--- src/rtl/mantissa_add_norm_if.sv ---
// ---------------------------------------------------------------------------
// mantissa_add_norm_if
// Operand/result bundle for mantissa_add_norm.
//
// Handshake: a transfer happens on a rising clk edge where valid and ready
// are both 1. The producer holds valid and payload stable until that edge.
// The consumer may drive ready independently of valid.
//   in_*  : operand side  (producer = upstream, consumer = adder)
//   out_* : result side   (producer = adder,    consumer = downstream)
//
// Modports
//   slave  : the adder (consumes operands, produces results)
//   master : the environment (drives operands, accepts results)
// ---------------------------------------------------------------------------
interface mantissa_add_norm_if #(
   parameter int MANTISSA_WIDTH = 23,
   parameter int EXP_WIDTH      = 8
);
   localparam int W = MANTISSA_WIDTH + 4;

   logic                 in_valid;
   logic                 in_ready;
   logic [W-1:0]         mantissa_a_in;
   logic [W-1:0]         mantissa_b_in;
   logic                 sign_a;
   logic                 sign_b;
   logic [EXP_WIDTH-1:0] exp_in;

   logic                 out_valid;
   logic                 out_ready;
   logic [W-1:0]         mantissa_out;
   logic [EXP_WIDTH-1:0] exp_out;
   logic                 sign_out;
   logic                 zero_flag;
   logic                 overflow_flag;
   logic                 underflow_flag;

   modport slave (
      input  in_valid, mantissa_a_in, mantissa_b_in, sign_a, sign_b, exp_in,
      input  out_ready,
      output in_ready,
      output out_valid, mantissa_out, exp_out, sign_out,
      output zero_flag, overflow_flag, underflow_flag
   );

   modport master (
      output in_valid, mantissa_a_in, mantissa_b_in, sign_a, sign_b, exp_in,
      output out_ready,
      input  in_ready,
      input  out_valid, mantissa_out, exp_out, sign_out,
      input  zero_flag, overflow_flag, underflow_flag
   );
endinterface

--- src/rtl/mantissa_add_norm.sv ---
// ---------------------------------------------------------------------------
// mantissa_add_norm
// Adds/subtracts two pre-aligned mantissas (hidden bit, fraction, G/R/S)
// sharing one exponent, then normalizes the result so the hidden bit sits
// at bit W-1 (W = MANTISSA_WIDTH + 4).
//
// Ports
//   clk        : clock, rising edge
//   arst_n     : asynchronous active-low reset
//   bus        : mantissa_add_norm_if.slave (operand and result handshakes,
//                result data and status flags)
//   dbg_state  : current FSM state (0 IDLE, 1 ADD, 2 NORM, 3 DONE)
//
// Build option
//   MANTISSA_FAST_NORM_EN : when defined, NORM finishes in one cycle with a
//   leading-zero-count shift clamped to the exponent. When undefined, NORM
//   shifts one bit per cycle. Results are identical; only latency differs.
// ---------------------------------------------------------------------------
module mantissa_add_norm #(
   parameter int MANTISSA_WIDTH = 23,
   parameter int EXP_WIDTH      = 8
) (
   input  logic                clk,
   input  logic                arst_n,
   mantissa_add_norm_if.slave  bus,
   output logic [1:0]          dbg_state
);

   localparam int W = MANTISSA_WIDTH + 4;

   typedef enum logic [1:0] {
      IDLE = 2'd0,
      ADD  = 2'd1,
      NORM = 2'd2,
      DONE = 2'd3
   } state_t;

   state_t               state_q, state_d;

   // Captured operands
   logic [W-1:0]         a_q, a_d;
   logic [W-1:0]         b_q, b_d;
   logic                 sa_q, sa_d;
   logic                 sb_q, sb_d;

   // Working result; these registers drive the outputs directly
   logic [W-1:0]         mant_q, mant_d;
   logic [EXP_WIDTH-1:0] exp_q, exp_d;
   logic                 sign_q, sign_d;
   logic                 zf_q, zf_d;
   logic                 of_q, of_d;
   logic                 uf_q, uf_d;

   // Arithmetic helpers
   logic [W:0]           sum_w;
   logic                 a_ge_b;
   logic [W-1:0]         diff_w;
   logic [EXP_WIDTH-1:0] exp_inc;
   logic [W-1:0]         norm_mant;
   logic [EXP_WIDTH-1:0] norm_exp;
   logic                 norm_uf;

`ifdef MANTISSA_FAST_NORM_EN
   localparam int CW = $clog2(W + 1);
   localparam int SW = (CW > EXP_WIDTH) ? CW : EXP_WIDTH;

   logic [SW-1:0] lz_ext;
   logic [SW-1:0] exp_ext;
   logic [SW-1:0] shamt;

   // Number of zeros above the highest set bit (W when v is zero).
   function automatic logic [CW-1:0] lzc(input logic [W-1:0] v);
      logic [CW-1:0] n;
      n = CW'(W);
      for (int i = 0; i < W; i++) begin
         if (v[i]) n = CW'(W - 1 - i);
      end
      return n;
   endfunction

   always_comb begin
      lz_ext  = SW'(lzc(mant_q));
      exp_ext = SW'(exp_q);
      // Never shift past exponent 0; the remainder shows up as underflow.
      shamt     = (lz_ext < exp_ext) ? lz_ext : exp_ext;
      norm_mant = mant_q << shamt;
      norm_exp  = exp_q - EXP_WIDTH'(shamt);
      // Hidden bit still clear after the clamped shift means we ran out of
      // exponent before normalizing.
      norm_uf   = ~norm_mant[W-1];
   end
`else
   always_comb begin
      norm_mant = mant_q << 1;
      norm_exp  = exp_q - EXP_WIDTH'(1);
      norm_uf   = ~norm_mant[W-1] && (norm_exp == '0);
   end
`endif

   // Datapath arithmetic used in ADD
   always_comb begin
      sum_w   = {1'b0, a_q} + {1'b0, b_q};
      a_ge_b  = (a_q >= b_q);
      diff_w  = a_ge_b ? (a_q - b_q) : (b_q - a_q);
      exp_inc = exp_q + EXP_WIDTH'(1);
   end

   // Next-state and next-datapath logic
   always_comb begin
      state_d = state_q;
      a_d     = a_q;
      b_d     = b_q;
      sa_d    = sa_q;
      sb_d    = sb_q;
      mant_d  = mant_q;
      exp_d   = exp_q;
      sign_d  = sign_q;
      zf_d    = zf_q;
      of_d    = of_q;
      uf_d    = uf_q;

      unique case (state_q)
         IDLE: begin
            if (bus.in_valid) begin
               a_d     = bus.mantissa_a_in;
               b_d     = bus.mantissa_b_in;
               sa_d    = bus.sign_a;
               sb_d    = bus.sign_b;
               exp_d   = bus.exp_in;
               mant_d  = '0;
               sign_d  = 1'b0;
               zf_d    = 1'b0;
               of_d    = 1'b0;
               uf_d    = 1'b0;
               state_d = ADD;
            end
         end

         ADD: begin
            if (sa_q == sb_q) begin
               sign_d = sa_q;
               if (sum_w[W]) begin
                  // Carry out: shift right one, folding the two lowest bits
                  // into the new sticky bit.
                  exp_d   = exp_inc;
                  state_d = DONE;
                  if (&exp_inc) begin
                     of_d   = 1'b1;
                     mant_d = '0;
                  end else begin
                     mant_d = {sum_w[W:2], sum_w[1] | sum_w[0]};
                  end
               end else begin
                  mant_d = sum_w[W-1:0];
                  if (!sum_w[W-1] && (sum_w[W-1:0] != '0) && (exp_q != '0))
                     state_d = NORM;
                  else
                     state_d = DONE;
               end
            end else begin
               if (diff_w == '0) begin
                  zf_d    = 1'b1;
                  mant_d  = '0;
                  exp_d   = '0;
                  sign_d  = 1'b0;
                  state_d = DONE;
               end else begin
                  // The larger magnitude decides the sign.
                  sign_d = a_ge_b ? sa_q : sb_q;
                  mant_d = diff_w;
                  if (!diff_w[W-1] && (exp_q != '0))
                     state_d = NORM;
                  else
                     state_d = DONE;
               end
            end
         end

         NORM: begin
            mant_d = norm_mant;
            exp_d  = norm_exp;
`ifdef MANTISSA_FAST_NORM_EN
            uf_d    = norm_uf;
            state_d = DONE;
`else
            if (norm_mant[W-1] || (norm_exp == '0)) begin
               uf_d    = norm_uf;
               state_d = DONE;
            end
`endif
         end

         DONE: begin
            if (bus.out_ready) state_d = IDLE;
         end

         default: state_d = IDLE;
      endcase
   end

   always_ff @(posedge clk or negedge arst_n) begin
      if (!arst_n) begin
         state_q <= IDLE;
      end else begin
         state_q <= state_d;
      end
   end

   always_ff @(posedge clk or negedge arst_n) begin
      if (!arst_n) begin
         a_q    <= '0;
         b_q    <= '0;
         sa_q   <= 1'b0;
         sb_q   <= 1'b0;
         mant_q <= '0;
         exp_q  <= '0;
         sign_q <= 1'b0;
         zf_q   <= 1'b0;
         of_q   <= 1'b0;
         uf_q   <= 1'b0;
      end else begin
         a_q    <= a_d;
         b_q    <= b_d;
         sa_q   <= sa_d;
         sb_q   <= sb_d;
         mant_q <= mant_d;
         exp_q  <= exp_d;
         sign_q <= sign_d;
         zf_q   <= zf_d;
         of_q   <= of_d;
         uf_q   <= uf_d;
      end
   end

   // Handshake flags decode straight from state so reset acts immediately.
   assign bus.in_ready       = (state_q == IDLE);
   assign bus.out_valid      = (state_q == DONE);
   assign bus.mantissa_out   = mant_q;
   assign bus.exp_out        = exp_q;
   assign bus.sign_out       = sign_q;
   assign bus.zero_flag      = zf_q;
   assign bus.overflow_flag  = of_q;
   assign bus.underflow_flag = uf_q;
   assign dbg_state          = state_q;

endmodule

--- src/flat_wrapper.sv ---
// flat-port wrapper written by rule: the top's interface ports become plain ports
module mantissa_add_norm_flat 
#(
   parameter int MANTISSA_WIDTH = 23,
   parameter int EXP_WIDTH      = 8
)
  (clk, arst_n, dbg_state, bus_in_valid, bus_mantissa_a_in, bus_mantissa_b_in, bus_sign_a, bus_sign_b, bus_exp_in, bus_out_ready, bus_in_ready, bus_out_valid, bus_mantissa_out, bus_exp_out, bus_sign_out, bus_zero_flag, bus_overflow_flag, bus_underflow_flag);
  mantissa_add_norm_if #(.MANTISSA_WIDTH(MANTISSA_WIDTH), .EXP_WIDTH(EXP_WIDTH)) bus_i ();
  input  logic clk;
  input  logic arst_n;
  output logic [1:0] dbg_state;
  input wire logic [$bits(bus_i.in_valid)-1:0] bus_in_valid;
  input wire logic [$bits(bus_i.mantissa_a_in)-1:0] bus_mantissa_a_in;
  input wire logic [$bits(bus_i.mantissa_b_in)-1:0] bus_mantissa_b_in;
  input wire logic [$bits(bus_i.sign_a)-1:0] bus_sign_a;
  input wire logic [$bits(bus_i.sign_b)-1:0] bus_sign_b;
  input wire logic [$bits(bus_i.exp_in)-1:0] bus_exp_in;
  input wire logic [$bits(bus_i.out_ready)-1:0] bus_out_ready;
  output wire logic [$bits(bus_i.in_ready)-1:0] bus_in_ready;
  output wire logic [$bits(bus_i.out_valid)-1:0] bus_out_valid;
  output wire logic [$bits(bus_i.mantissa_out)-1:0] bus_mantissa_out;
  output wire logic [$bits(bus_i.exp_out)-1:0] bus_exp_out;
  output wire logic [$bits(bus_i.sign_out)-1:0] bus_sign_out;
  output wire logic [$bits(bus_i.zero_flag)-1:0] bus_zero_flag;
  output wire logic [$bits(bus_i.overflow_flag)-1:0] bus_overflow_flag;
  output wire logic [$bits(bus_i.underflow_flag)-1:0] bus_underflow_flag;
  assign bus_i.in_valid = bus_in_valid;
  assign bus_i.mantissa_a_in = bus_mantissa_a_in;
  assign bus_i.mantissa_b_in = bus_mantissa_b_in;
  assign bus_i.sign_a = bus_sign_a;
  assign bus_i.sign_b = bus_sign_b;
  assign bus_i.exp_in = bus_exp_in;
  assign bus_i.out_ready = bus_out_ready;
  assign bus_in_ready = bus_i.in_ready;
  assign bus_out_valid = bus_i.out_valid;
  assign bus_mantissa_out = bus_i.mantissa_out;
  assign bus_exp_out = bus_i.exp_out;
  assign bus_sign_out = bus_i.sign_out;
  assign bus_zero_flag = bus_i.zero_flag;
  assign bus_overflow_flag = bus_i.overflow_flag;
  assign bus_underflow_flag = bus_i.underflow_flag;
  mantissa_add_norm #(.MANTISSA_WIDTH(MANTISSA_WIDTH), .EXP_WIDTH(EXP_WIDTH)) u_core (.clk(clk), .arst_n(arst_n), .bus(bus_i), .dbg_state(dbg_state));
endmodule
--- config.mk ---
export PLATFORM = asap7
export DESIGN_NAME = mantissa_add_norm_flat
export DESIGN_NICKNAME = d
export VERILOG_FILES = /design/src/rtl/mantissa_add_norm_if.sv /design/src/rtl/mantissa_add_norm.sv /design/src/flat_wrapper.sv
export SDC_FILE = /design/constraint.sdc
export NUM_CORES = 1
export LEC_CHECK = 0
export BUFFER_PORTS_ARGS = -buffer_cell BUFx4_ASAP7_75t_R
export CORE_MARGIN = 1
export CORE_UTILIZATION = 45
export CORNER = BC
export DETAILED_ROUTE_END_ITERATION = 6
export PLACE_DENSITY = 0.62
export SLEW_MARGIN = 20
export SYNTH_ARGS = -nofsm -noshare
export SYNTH_HDL_FRONTEND = slang
export SYNTH_SLANG_ARGS = --single-unit
--- constraint.sdc ---
# times in ps, capacitances in fF
create_clock -name clk -period 420 [get_ports clk]
set_clock_uncertainty 10 [all_clocks]
set_input_delay 63 -clock clk [delete_from_list [all_inputs] [get_ports clk]]
set_output_delay 63 -clock clk [all_outputs]
set_load 0.5 [all_outputs]
--- asap7_excerpts/config.mk ---
# Some lines of asap7/config.mk
# The design's config.mk overrides what is set with ?=.
export DONT_USE_CELLS          = *x1p*_ASAP7* *xp*_ASAP7*
export DONT_USE_CELLS          += SDF* ICG*
export IO_PLACER_H             ?= M4
export IO_PLACER_V             ?= M5
export MIN_ROUTING_LAYER       ?= M2
export MIN_CLK_ROUTING_LAYER   ?= M4
export MAX_ROUTING_LAYER       ?= M7
--- asap7_excerpts/tech.lef ---
# Some lines of asap7/lef/asap7_tech_1x_201209.lef
LAYER M2
  TYPE ROUTING ;
  DIRECTION HORIZONTAL ;
  WIDTH 0.018 ;
  PITCH 0.045 0.036 ;
END M2
LAYER M3
  TYPE ROUTING ;
  DIRECTION VERTICAL ;
  PITCH 0.036 ;
  WIDTH 0.018 ;
END M3
LAYER M4
  TYPE ROUTING ;
  DIRECTION HORIZONTAL ;
  PITCH 0.048 ;
  WIDTH 0.024 ;
END M4
LAYER M5
  TYPE ROUTING ;
  DIRECTION VERTICAL ;
  PITCH 0.048 ;
  WIDTH 0.024 ;
END M5
LAYER M6
  TYPE ROUTING ;
  DIRECTION HORIZONTAL ;
  PITCH 0.064 ;
  WIDTH 0.032 ;
END M6
LAYER M7
  TYPE ROUTING ;
  DIRECTION VERTICAL ;
  PITCH 0.064 ;
  WIDTH 0.032 ;
  TYPE ROUTING ;
  DIRECTION VERTICAL ;
END M7
# Some lines of asap7/lef/asap7sc7p5t_28_R_1x_220121a.lef
SITE asap7sc7p5t
  CLASS CORE ;
  SIZE 0.054 BY 0.270 ;
END asap7sc7p5t
--- asap7_excerpts/setRC.tcl ---
# Some lines of asap7/setRC.tcl
# Resistance in kohm and capacitance in fF, per um of wire. Final timing uses extracted values instead.
set_layer_rc -layer M2 -resistance 4.62311E-02 -capacitance 1.84542E-01
set_layer_rc -layer M3 -resistance 3.63251E-02 -capacitance 1.53955E-01
set_layer_rc -layer M4 -resistance 2.03083E-02 -capacitance 1.89434E-01
set_layer_rc -layer M5 -resistance 1.93005E-02 -capacitance 1.71593E-01
set_layer_rc -layer M6 -resistance 1.18619E-02 -capacitance 1.76146E-01
set_layer_rc -layer M7 -resistance 1.25311E-02 -capacitance 1.47030E-01
set_wire_rc -signal -resistance 3.23151E-02 -capacitance 1.73323E-01
set_wire_rc -clock -resistance 5.13971E-02 -capacitance 1.44549E-01
--- asap7_excerpts/cells.lib ---
/* Excerpt of the cell library that the flow read, with its values unchanged. It holds, for a
   selection of cell families, the type with the most total area after synthesis of the first run.
   Some cells of the worst setup path after synthesis of the first run are included. Delay tables
   are given for some arcs of that path, cut to the rows and columns near its slews and loads. Of an
   arc's conditions, only those that set its delay on the path are kept. Units and nominal
   conditions, the same in each file, are given once. Other cells, attributes and tables are
   omitted. */
/* asap7/lib/NLDM/asap7sc7p5t_AO_RVT_FF_nldm_211120.lib.gz */
library (asap7sc7p5t_AO_RVT_FF_nldm_211120) {
  delay_model : table_lookup;
  capacitive_load_unit (1,ff);
  leakage_power_unit : "1pW";
  time_unit : "1ps";
  voltage_unit : "1V";
  nom_temperature : 0;
  nom_voltage : 0.77;
  operating_conditions (PVT_0P77V_0C) {
    process : 1;
    temperature : 0;
    voltage : 0.77;
  }
  cell (AO21x1_ASAP7_75t_R) {
    area : 0.08748;
    leakage_power () {
      value : 82.0151;
    }
    pin (Y) {
      direction : output;
      function : "(A1 * A2) + (B)";
    }
    pin (A1) {
      direction : input;
      capacitance : 0.620008;
    }
    pin (A2) {
      direction : input;
      capacitance : 0.634173;
    }
    pin (B) {
      direction : input;
      capacitance : 0.634463;
    }
  }
}
/* asap7/lib/NLDM/asap7sc7p5t_INVBUF_RVT_FF_nldm_220122.lib.gz */
library (asap7sc7p5t_INVBUF_RVT_FF_nldm_211120) {
  lu_table_template (delay_template_7x7_x1) {
    variable_1 : input_net_transition;
    variable_2 : total_output_net_capacitance;
  }
  cell (INVx1_ASAP7_75t_R) {
    area : 0.04374;
    pin (Y) {
      direction : output;
      function : "!A";
      timing () {
        related_pin : "A";
        timing_sense : negative_unate;
        timing_type : combinational;
        cell_rise (delay_template_7x7_x1) {
          index_1 ("10, 20, 40");
          index_2 ("2.88, 5.76");
          values ( \
            "12.5882, 20.1878", \
            "16.0743, 23.6779", \
            "21.4407, 30.6086" \
          );
        }
      }
    }
    pin (A) {
      direction : input;
      capacitance : 0.683716;
    }
  }
}
/* asap7/lib/NLDM/asap7sc7p5t_OA_RVT_FF_nldm_211120.lib.gz */
library (asap7sc7p5t_OA_RVT_FF_nldm_211120) {
  lu_table_template (delay_template_7x7_x1) {
    variable_1 : input_net_transition;
    variable_2 : total_output_net_capacitance;
  }
  cell (OA21x2_ASAP7_75t_R) {
    area : 0.10206;
    leakage_power () {
      value : 118.393;
    }
    pin (Y) {
      direction : output;
      function : "(A1 * B) + (A2 * B)";
      timing () {
        related_pin : "A2";
        timing_sense : positive_unate;
        timing_type : combinational;
        cell_fall (delay_template_7x7_x1) {
          index_1 ("10, 20");
          index_2 ("1.44, 2.88, 5.76");
          values ( \
            "18.2879, 20.7219, 24.8418", \
            "21.2878, 23.7336, 27.8441" \
          );
        }
      }
    }
    pin (A1) {
      direction : input;
      capacitance : 0.618357;
    }
    pin (A2) {
      direction : input;
      capacitance : 0.64849;
    }
    pin (B) {
      direction : input;
      capacitance : 0.636321;
    }
  }
}
/* asap7/lib/NLDM/asap7sc7p5t_SIMPLE_RVT_FF_nldm_211120.lib.gz */
library (asap7sc7p5t_SIMPLE_RVT_FF_nldm_250407) {
  lu_table_template (delay_template_7x7) {
    variable_1 : input_net_transition;
    variable_2 : total_output_net_capacitance;
  }
  cell (FAx1_ASAP7_75t_R) {
    area : 0.20412;
    pin (CON) {
      direction : output;
      function : "(!A * !B) + (!A * !CI) + (!B * !CI)";
      timing () {
        related_pin : "B";
        timing_sense : negative_unate;
        timing_type : combinational;
        when : "(A * !CI)";
        cell_fall (delay_template_7x7) {
          index_1 ("20, 40");
          index_2 ("1.44, 2.88, 5.76");
          values ( \
            "19.5495, 25.5166, 37.1757", \
            "24.6017, 31.4497, 43.2832" \
          );
        }
      }
    }
    pin (SN) {
      direction : output;
      function : "(A * B * !CI) + (A * !B * CI) + (!A * B * CI) + (!A * !B * !CI)";
    }
    pin (A) {
      direction : input;
      capacitance : 2.04328;
    }
    pin (B) {
      direction : input;
      capacitance : 2.24198;
    }
    pin (CI) {
      direction : input;
      capacitance : 1.65129;
    }
  }
  cell (NOR2x1_ASAP7_75t_R) {
    area : 0.08748;
    cell_leakage_power : 45.8729;
    leakage_power () {
      value : 45.8729;
    }
    pin (Y) {
      direction : output;
      function : "(!A * !B)";
    }
    pin (A) {
      direction : input;
      capacitance : 1.08944;
    }
    pin (B) {
      direction : input;
      capacitance : 1.10419;
    }
  }
  cell (XNOR2x2_ASAP7_75t_R) {
    area : 0.16038;
    cell_leakage_power : 154.365;
    leakage_power () {
      value : 154.365;
    }
    pin (Y) {
      direction : output;
      function : "(A * B) + (!A * !B)";
    }
    pin (A) {
      direction : input;
      capacitance : 1.08224;
    }
    pin (B) {
      direction : input;
      capacitance : 1.01434;
    }
  }
}
/* asap7/lib/NLDM/asap7sc7p5t_SEQ_RVT_FF_nldm_220123.lib */
library (asap7sc7p5t_SEQ_RVT_FF_nldm_220123) {
  lu_table_template (delay_template_7x7) {
    variable_1 : input_net_transition;
    variable_2 : total_output_net_capacitance;
  }
  cell (DFFASRHQNx1_ASAP7_75t_R) {
    area : 0.37908;
    leakage_power () {
      value : 190.671;
    }
    pin (QN) {
      direction : output;
      function : "IQN";
      timing () {
        related_pin : "CLK";
        timing_sense : non_unate;
        timing_type : rising_edge;
        cell_fall (delay_template_7x7) {
          index_1 ("5, 10");
          index_2 ("2.88, 5.76");
          values ( \
            "46.7566, 56.3899", \
            "48.2945, 57.9249" \
          );
        }
      }
    }
    pin (CLK) {
      direction : input;
      capacitance : 0.503152;
    }
    pin (D) {
      direction : input;
      capacitance : 0.623429;
    }
    pin (RESETN) {
      direction : input;
      capacitance : 0.802909;
    }
    pin (SETN) {
      direction : input;
      capacitance : 1.16446;
    }
    ff (IQN,IQNN) {
      clear : "!SETN";
      clocked_on : "CLK";
      next_state : "!D";
      preset : "!RESETN";
    }
  }
}
; ---- The excerpt's cells in the synthesized netlist of the first run
[synth_cells_by_type]
columns = cell, count, area_um2
row1 = DFFASRHQNx1, 97, 36.771
row2 = AO21x1, 122, 10.673
row3 = XNOR2x2, 53, 8.500
row4 = OA21x2, 83, 8.471
row5 = NOR2x1, 81, 7.086
row6 = INVx1, 108, 4.724
row7 = FAx1, 1, 0.204
row8 = types not in the excerpt (39), 620, 69.138
row9 = total, 1165, 145.567

; ---- Cell delays on the worst setup path before layout of the first run
; OpenSTA, ideal clock, no wires.
[synth_launch]
path_type = register to register
launch_clock_arrival_ps = 0.0
[synth_arcs]
columns = cell, pins, edge_in_out, input_slew_ps, fanout, load_fF, arc_delay_ps, t_out_ps
row1 = DFFASRHQNx1, CLK to QN, rise to fall, 0.0, 6, 4.82, 51.7, 51.7
row2 = INVx1, A to Y, fall to rise, 36.0, 3, 4.30, 24.7, 76.4
row3 = FAx1, B to CON, rise to fall, 32.9, 2, 2.07, 25.7, 102.1
row4 = MAJx2, C to Y, fall to fall, 33.0, 1, 1.08, 25.2, 127.3
row5 = MAJx2, C to Y, fall to fall, 8.0, 3, 2.15, 21.5, 148.9
row6 = OA211x2, A1 to Y, fall to fall, 10.6, 3, 2.34, 25.3, 174.1
row7 = OA21x2, A2 to Y, fall to fall, 13.6, 3, 2.94, 21.9, 196.0
row8 = XNOR2x1, B to Y, fall to fall, 11.8, 3, 2.13, 18.3, 214.3
row9 = OR5x1, D to Y, fall to fall, 15.2, 1, 0.56, 32.1, 246.4
row10 = OR5x1, E to Y, fall to fall, 10.5, 1, 0.56, 31.7, 278.1
row11 = OR5x1, E to Y, fall to fall, 10.5, 1, 0.56, 31.7, 309.8
row12 = OR5x1, E to Y, fall to fall, 10.5, 1, 0.62, 32.0, 341.8
row13 = AND4x2, D to Y, fall to fall, 10.8, 1, 1.08, 15.1, 356.9
row14 = OAI21x1, A2 to Y, fall to rise, 6.0, 1, 0.62, 7.6, 364.5
[synth_path_end]
arrival_time_ps = 364.5
required_ps = 394.8
path_slack_ps = 30.3

==> results of run 1 <==
final timing paths:
check                                             from                          end  slack [ps]  cells past startpoint
hold / removal                           bus_out_ready          u_core.dbg_state[1]          10                      2
min in group asynchronous                       arst_n                  u_core.sb_q          24                      1
max in group asynchronous                       arst_n               u_core.a_q[24]         319                      1
hold reg to reg            u_core.bus.mantissa_out[21]  u_core.bus.mantissa_out[21]          29                      1
setup reg to reg                         u_core.a_q[1]          u_core.dbg_state[0]          29                     13
setup / recovery                         u_core.a_q[1]          u_core.dbg_state[0]          29                     13
synth_stat cells, drive strengths merged:
cell | count | area, µm²
AO22 | 16 | 2.10
AO32 | 22 | 2.57
XOR2 | 29 | 4.65
AO31 | 4 | 0.933
AOI211 | 6 | 1.05
OA222 | 1 | 0.175
OAI22 | 2 | 0.292
INV | 108 | 4.72
OA21 | 83 | 8.47
AND3 | 15 | 1.31
FA | 1 | 0.204
AO222 | 2 | 0.350
OR3 | 26 | 2.29
AO21 | 122 | 10.7
AND4 | 7 | 0.729
OA221 | 2 | 0.467
OA31 | 5 | 1.09
AND5 | 1 | 0.117
AO211 | 5 | 1.17
AOI221 | 4 | 0.816
OAI21 | 15 | 1.75
AO221 | 31 | 4.52
DFFASRHQN | 97 | 36.8
OR4 | 16 | 1.65
NAND2 | 71 | 6.21
OR2 | 62 | 5.51
NOR2 | 81 | 7.09
AOI22 | 7 | 1.02
AOI21 | 19 | 2.22
XNOR2 | 59 | 9.55
OA22 | 7 | 1.02
OA211 | 45 | 5.25
OR5 | 6 | 0.700
AND2 | 59 | 5.16
NAND3 | 4 | 0.642
BUF | 83 | 6.91
TIEHI | 1 | 0.0437
MAJ | 41 | 5.38
state kept, by name, indices dropped and copies added (netlist names):
signal	count
u_core.sa_q	1
u_core.sb_q	1
u_core.a_q	27
u_core.bus.sign_out	1
u_core.dbg_state	2
u_core.bus.mantissa_out	27
u_core.bus.zero_flag	1
u_core.bus.exp_out	8
u_core.bus.overflow_flag	1
u_core.bus.underflow_flag	1
u_core.b_q	27
cell usage in the layout (no fill, tap or decap), types with 6 or more instances in the layout:
cell | synthesis | layout
AO21x1 | 122 | 122
BUFx4 | 0 | 119
INVx1 | 108 | 108
DFFASRHQNx1 | 97 | 97
TIEHIx1 | 1 | 97
OA21x2 | 83 | 83
NOR2x1 | 81 | 81
NAND2x1 | 71 | 71
AND2x2 | 59 | 59
OR2x2 | 59 | 59
XNOR2x2 | 53 | 53
OA211x2 | 45 | 45
MAJx2 | 41 | 41
BUFx3 | 8 | 38
AO221x1 | 31 | 31
XOR2x2 | 29 | 29
OR3x1 | 25 | 25
AO32x1 | 22 | 22
AOI21x1 | 19 | 19
AO22x1 | 16 | 16
OAI21x1 | 15 | 15
OR4x1 | 15 | 15
AND3x1 | 15 | 14
OA22x2 | 7 | 7
AOI22x1 | 7 | 7
AND4x1 | 6 | 6
XNOR2x1 | 6 | 6
OR5x1 | 6 | 6
AOI211x1 | 6 | 6
area by class of cell:
type                            count  area [µm²]  share of cell area (%)
Clock inverter                      7       0.656                   0.402
Clock buffer                        9       0.919                   0.563
Inverter                          108        4.72                    2.89
Sequential cell                    97        36.8                    22.5
Timing Repair Buffer              150        14.8                    9.09
Tie cell                           97        4.24                    2.60
Tap cell                          132        3.85                    2.36
Multi-Input combinational cell    876        97.2                    59.6
per-layer routing:
metal	global-route usage, %	share of wire [%]	vias to the layer above
M3	19.4	46	680
M6	0	0	0
M4	1.85	8.0	74
M7	0	0	-
M5	2.37	2.4	0
M2	26.3	43	6224
M1	-	-	4322
kinds of logic after synthesis:
group	after synthesis	synth area share, %
and+or+nand+nor	348	21.6
xor gates and xnor gates	88	9.76
other	1	0.0300
AOI/OAI and AO/OA	398	31.6
buffers and inverters	191	7.99
DFF	97	25.3
adders and majority gates	42	3.84
stage by stage:
| stage | worst slack, ps | hold slack, ps | cells | instance area (µm²) |
|---|---|---|---|---|
| floorplan | 30.3 | 27.2 | 1261 | 150 |
| global placement | 36.4 | 28.4 | 1460 | 162 |
| detailed placement | 34.9 | 28.5 | 1460 | 162 |
| CTS | 31.3 | 6.58 | 1476 | 163 |
| global route | 20.8 | 5.02 | 1476 | 163 |
| finish | 28.7 | 10.2 | 1476 | 163 |
==> results.yml, run 1 <==
clock_network:
  insertion_delay_ps: 53
  cts_tree: "built"
  root_buffer: "BUFx4"
  clock_path_buffers: 2
  cts_setup_buffers: 0
  clk_pin_slew_ps: 24
  clkSinkCount: 97
  cts_hold_buf: 0
  htree_levels: 3
  cts_buffers: 9
  cts_resized: 0
setup_path:
  startpoint_type: "flip-flop"
  slowest_delay_ps: 45
  crit_type: "reg2reg"
  arrival_ps: 420
  cp_cell_sequence: "INVx1 > FAx1 > MAJx2 > MAJx2 > OA211x2 > OA21x2 > XNOR2x1 > OR5x1 > OR5x1 > OR5x1 > OR5x1 > AND4x2 > OAI21x1"
  crit_fanout: 3
  critPathTopFamily: "simple AND/OR/NAND/NOR gates"
  crit_top_cell: "OR5x1"
  cp_slowest_cell: "DFFASRHQNx1"
  crit_buf_inv: 1
  worstPathRequired_ps: 448
  cp-end-kind: "flip-flop"
timing:
  rsz0062_at_grt: "false"
  tns_ps: 0
  period_minus_slack_ps: 391
  finalCritPeriodShare_pct: 93.2
  clock.fmax_mhz: 2560
  worst_slew_pin_slew_ps: 220
  drv_slew: 0
  max_slew_margin_pct: 31.4
  setup_violations: 0
  hold_viol_final: 0
placement:
  numPortBuffers: 110
  gp_congestion: 0.598
  dp_hpwl_mm: 2.73
floorplan:
  die_h_um: 20.0
  chipWidth_um: 20.0
  die_area_um2: 399
  rows: 66
  num_io_pins: 111
  initial_core_util_pct: 45.6
  coreArea_um2: 319
final_layout:
  syn_to_final_growth_pct: 12.1
  final_core_util_pct: 51.1
  finalNetCount: 1408
  drive_gt1_share_pct: 42.3
  fillCellCount: 1827
  antenna-diode-count: 0
synthesis:
  ys_warn_count: 1
  ys_ff_latch: 97
  syn_avg_cell_area_um2: 0.125
  ys_types: 46
  ys_seq_area_share_pct: 25.3
  syn_inst: 1165
  synth_area_um2: 146
run:
  cap_violations: 0
drt:
  wire_per_inst_um: 2.31
  wl_m2_mm: 1.47
  vias: 11300
  wl_m4_um: 272
  drc_errors: 0
  via_per_inst: 7.66
  wl_m3_mm: 1.59
  drtAntennaViolNets: 0
  firstDrtPassIters: 4
  drt_first_iter_violations: 337
  routed_wl_mm: 3.41
outcome:
  status: "finished clean"
grt:
  grt_pass1_wl_mm: 5.30
  gr-usage-all-layers_pct: 10.2
  grt_pass1_vias: 10100
  grt_max_degree: 98
  grt.overflow.total: 0
min_path:
  worstHoldPathType: "in2reg"
Power of run 1 is left out: the tool's default activity adds up to more than one toggle a clock period on the data nets, which glitch-free logic cannot reach.
==> run 2, diff against run 1 <==
- GPL_TIMING_DRIVEN: not set -> 0
==> results.yml, run 2 (synthesized netlist as in run 1, its figures left out) <==
final_layout:
  final_cell_mix: "122 x AO21x1, 119 x BUFx4, 108 x INVx1"
  antenna-diode-count: 0
  finalNetCount: 1453
  syn_to_final_growth_pct: 14.4
  final_common_cell: "AO21x1"
  drive_gt1_share_pct: 44.1
  final-instance-count-excl-fill: 1521
setup_path:
  cp-end-kind: "flip-flop"
  startpoint_type: "flip-flop"
  cp_slowest_cell: "DFFASRHQNx1"
  crit_fanout: 7
  slowest_delay_ps: 41
  cp_cell_sequence: "BUFx2 > NOR2x1 > FAx1 > MAJx2 > MAJx2 > OA211x2 > OA21x2 > XNOR2x1 > OR5x1 > OR5x1 > OR5x1 > OR5x1 > AND4x2 > OAI21x1"
  crit_type: "reg2reg"
  crit_top_cell: "OR5x1"
  arrival_ps: 441
  worstPathRequired_ps: 449
drt:
  via_per_inst: 7.69
  vias: 11700
  wire_per_inst_um: 2.39
  drtAntennaViolNets: 0
  routed_wl_mm: 3.64
  drt_first_iter_violations: 325
  drc_errors: 0
  firstDrtPassIters: 4
placement:
  placed_cells: 1503
  gp_congestion: 0.606
  numPortBuffers: 110
  dp_hpwl_mm: 2.92
timing:
  drv_slew: 0
  period_minus_slack_ps: 412
  worst_slew_pin_slew_ps: 237
  rsz0062_at_grt: "false"
  finalCritPeriodShare_pct: 98.2
  hold_viol_final: 0
  clock.fmax_mhz: 2420
  setup_violations: 0
  max_slew_margin_pct: 26.0
floorplan:
  coreArea_um2: 319
  num_io_pins: 111
  die_h_um: 20.0
  initial_core_util_pct: 45.6
  chipWidth_um: 20.0
  rows: 66
  die_area_um2: 399
clock_network:
  cts_buffers: 9
  htree_levels: 3
  clkSinkCount: 97
  clk_pin_slew_ps: 24
  insertion_delay_ps: 54
  cts_tree: "built"
  clock_path_buffers: 2
  root_buffer: "BUFx4"
  cts_resized: 0
grt:
  gr-usage-all-layers_pct: 10.8
  grt_pass1_wl_mm: 5.49
  grt_pass1_vias: 10200
  grt.overflow.total: 0
  grt_max_degree: 98
min_path:
  worstHoldPathType: "in2reg"
run:
  cap_violations: 0
outcome:
  status: "finished clean"
[run 2: changes by cell type in the layout (fill, tap and decap cells not counted), moves of 3 or more]
cell / change
BUFx2: +63
BUFx3: -28
BUFx4f: +7
BUFx6f: +4
INVx3: +3
[run 2: area by class of cell]
type                            instances  area [µm²]
Inverter                              108        4.72
Multi-Input combinational cell        876        97.1
Tap cell                              132        3.85
Clock buffer                           10       0.991
Sequential cell                        97        36.8
Buffer                                 83        6.91
Fill cell                            1809         153
Tie cell                               97        4.24
Clock inverter                          6       0.496
Timing Repair Buffer                  112        11.4
[run 2: metrics by stage]
step / hold WS [ps] / area (µm²) / TNS, ps / worst slack [ps] / utilization, %
after floorplan: 27.2 / 150 / 0 / 30.3 / -
after global placement: 28.2 / 165 / -1.92 / -1.92 / 51.6
after detailed placement: 28.5 / 165 / -1.39 / -1.39 / 51.6
after CTS: 7.83 / 167 / 0 / 10.8 / 52.1
after global routing: 7.07 / 167 / 0 / 2.63 / 52.1
final: 10.2 / 167 / 0 / 7.61 / 52.1
[run 2: worst max-delay path, delay by kind of cell (launching register included)]
kind	cells	cell delay [ps]
AO/OA/AOI/OAI	3	60
AND/OR/NAND/NOR	6	167
XOR/XNOR	1	22
flip-flops	1	41
buffers and inverters	1	23
adder cells (fa/ha/maj)	3	70
[run 2: routing by layer]
| metal | routed length [µm] | up-vias | global-route usage [%] |
|---|---|---|---|
| M1 | - | 4412 | - |
| M4 | 295 | 73 | 2.16 |
| M6 | 0 | 0 | 0 |
| M3 | 1700 | 678 | 20.6 |
| M2 | 1550 | 6538 | 27.3 |
| M5 | 88 | 2 | 2.37 |
| M7 | 0 | - | 0 |
[run 2: final timing paths]
kind | startpoint | to | slack [ps] | cells past startpoint
max in group asynchronous | arst_n | u_core.a_q[23] | 312 | 1
hold / removal | bus_out_ready | u_core.dbg_state[1] | 10 | 2
setup / recovery | u_core.a_q[0] | u_core.dbg_state[0] | 8 | 14
min in group asynchronous | arst_n | u_core.b_q[3] | 21 | 1
setup reg to reg | u_core.a_q[0] | u_core.dbg_state[0] | 8 | 14
hold reg to reg | u_core.bus.mantissa_out[21] | u_core.bus.mantissa_out[21] | 29 | 1
[run 2: what timing repair did]
item	4_1_cts	5_1_grt
setup buffers	2	0
hold endpoints to repair	0	0
hold buffers	0	0
setup endpoints to repair	1	0
Power of run 2 is left out for the same reason.
==> run 3, diff against run 2 <==
- ABC_AREA: not set -> 1
==> results.yml, run 3 <==
outcome:
  status: "finished clean"
timing:
  worst_slew_pin_slew_ps: 103
  setup_violations: 0
  clock.fmax_mhz: 2680
  period_minus_slack_ps: 373
  rsz0062_at_grt: "false"
  tns_ps: 0
  max_slew_margin_pct: 67.9
  hold_viol_final: 0
  drv_slew: 0
  finalCritPeriodShare_pct: 88.8
drt:
  via_per_inst: 7.06
  drt_first_iter_violations: 195
  routed_wl_mm: 4.05
  vias: 12700
  drc_errors: 0
  wire_per_inst_um: 2.25
  drtAntennaViolNets: 0
  firstDrtPassIters: 3
clock_network:
  insertion_delay_ps: 54
  clk_pin_slew_ps: 25
  root_buffer: "BUFx4"
  clkSinkCount: 97
  cts_tree: "built"
  cts_resized: 0
  cts_buffers: 9
  htree_levels: 3
  clock_path_buffers: 2
placement:
  gp_congestion: 0.583
  dp_hpwl_mm: 3.44
  numPortBuffers: 110
  placed_area_um2: 181
final_layout:
  finalInstanceArea_um2: 183
  final_cell_mix: "232 x NOR2x1, 229 x AO21x1, 177 x INVx1"
  final_core_util_pct: 52.2
  finalNetCount: 1723
  syn_to_final_growth_pct: 13.7
  antenna-diode-count: 0
  drive_gt1_share_pct: 27.8
  final_common_cell: "NOR2x1"
setup_path:
  crit_top_cell: "AOI21x1"
  crit_type: "reg2reg"
  cp_slowest_cell: "DFFASRHQNx1"
  slowest_delay_ps: 61
  r2r_slack_ps: 47
  r2r-start: "u_core.a_q[18]"
  reg2regPathDepth: 15
  arrival_ps: 403
  cp-end-kind: "flip-flop"
  worst_r2r_endpoint: "u_core.bus.mantissa_out[16]"
  crit_fanout: 10
  cp_cell_sequence: "INVx1 > NAND2x1 > NAND2x2 > NOR2x2 > AO21x1 > AO21x2 > AOI21x1 > NAND2x2 > BUFx6f > AOI21x1 > NOR2x1 > AO21x1 > AOI21x1 > NAND2x1 > AOI22x1"
  worstPathRequired_ps: 450
  startpoint_type: "flip-flop"
floorplan:
  coreArea_um2: 351
  rows: 69
  initial_core_util_pct: 45.9
  chipWidth_um: 20.9
  die_area_um2: 438
  num_io_pins: 111
  die_h_um: 20.9
synthesis:
  yosysMostFrequentCell: "NOR2x1"
  yosysTopAreaCell: "DFFASRHQNx1"
  ys_top_cells_by_area: "DFFASRHQNx1 23%, NOR2x1 13%, AO21x1 12%"
  syn_inst: 1433
  synth_area_um2: 161
  ys_warn_count: 1
  ys_ff_latch: 97
  synth_top_area_share_pct: 22.8
  synth_top_flop_cell: "DFFASRHQNx1"
  syn_avg_cell_area_um2: 0.112
  ys_seq_area_share_pct: 22.8
  ys_types: 41
  yosys-top-cells-count: "232 x NOR2x1, 229 x AO21x1, 177 x INVx1"
  async_reset_ff_share_pct: 100
run:
  cap_violations: 0
grt:
  grt_max_degree: 98
  gr-usage-all-layers_pct: 11.4
  grt.overflow.total: 0
  grt_pass1_vias: 11500
  grt_pass1_wl_mm: 6.20
min_path:
  worstHoldPathType: "in2reg"
  min_path_cells: 2
  hp-start: "bus_mantissa_a_in[24]"
  hold_end: "u_core.a_q[24]"
## run 3: area by class of cell
cell class / instances / area (µm²)
Inverter: 195 / 8.85
Timing Repair Buffer: 114 / 12.0
Tap cell: 138 / 4.02
Buffer: 48 / 4.40
Fill cell: 2077 / 168
Sequential cell: 97 / 36.8
Clock buffer: 11 / 1.39
Multi-Input combinational cell: 1092 / 111
Clock inverter: 5 / 0.423
Tie cell: 97 / 4.24
## run 3: worst max-delay path by stage
stage	from	endpoint	slack (ps)	cells after the start
after floorplan	u_core.a_q[18]	u_core.bus.mantissa_out[18]	97	15
after global placement	u_core.a_q[16]	u_core.bus.mantissa_out[22]	57	15
after detailed placement	u_core.a_q[16]	u_core.bus.mantissa_out[22]	56	15
after CTS	u_core.a_q[16]	u_core.bus.mantissa_out[22]	51	15
after global routing	u_core.a_q[18]	u_core.bus.mantissa_out[16]	37	15
final	u_core.a_q[18]	u_core.bus.mantissa_out[16]	47	15
## run 3: repair_timing
action / in CTS / in global routing
setup endpoints to repair: 0 / 0
hold buffers: 0 / 2
setup buffers: 0 / 0
hold endpoints to repair: 0 / 2
## run 3: per-stage QoR
step	hold slack, ps	worst slack, ps	cells
detailed placement	33.0	55.9	1777
finish	13.7	47.2	1797
floorplan	30.5	97.4	1529
global placement	33.1	57.3	1777
CTS	10.8	51.1	1793
global route	8.23	37.0	1797
## run 3: per-layer routing
layer | wire [µm] | vias up | part of all wire [%] | global-route usage [%]
M1 | - | 5016 | - | -
M5 | 88 | 0 | 2.2 | 2.40
M2 | 1640 | 6960 | 41 | 27.6
M4 | 326 | 81 | 8.1 | 2.20
M6 | 0 | 0 | 0 | 0
M7 | 0 | - | 0 | 0
M3 | 1990 | 623 | 49 | 23.4
## run 3: logic make-up after synthesis
kind of cell | Yosys count | share of synthesized area [%]
AND/OR/NAND/NOR | 531 | 30.7
AO/OA/AOI/OAI | 486 | 31.1
buffers and inverters | 243 | 8.22
flip-flops | 97 | 22.8
XOR/XNOR | 56 | 5.61
adder cells (fa/ha/maj) | 19 | 1.59
other | 1 | 0.0271
## run 3: critical path, delay by kind of cell, from the launching register on
family          cells  cell delay (ps)
flops               1               61
compound gates      7              137
buf+inv             2               46
simple gates        6               98
Power of run 3 is left out for the same reason.
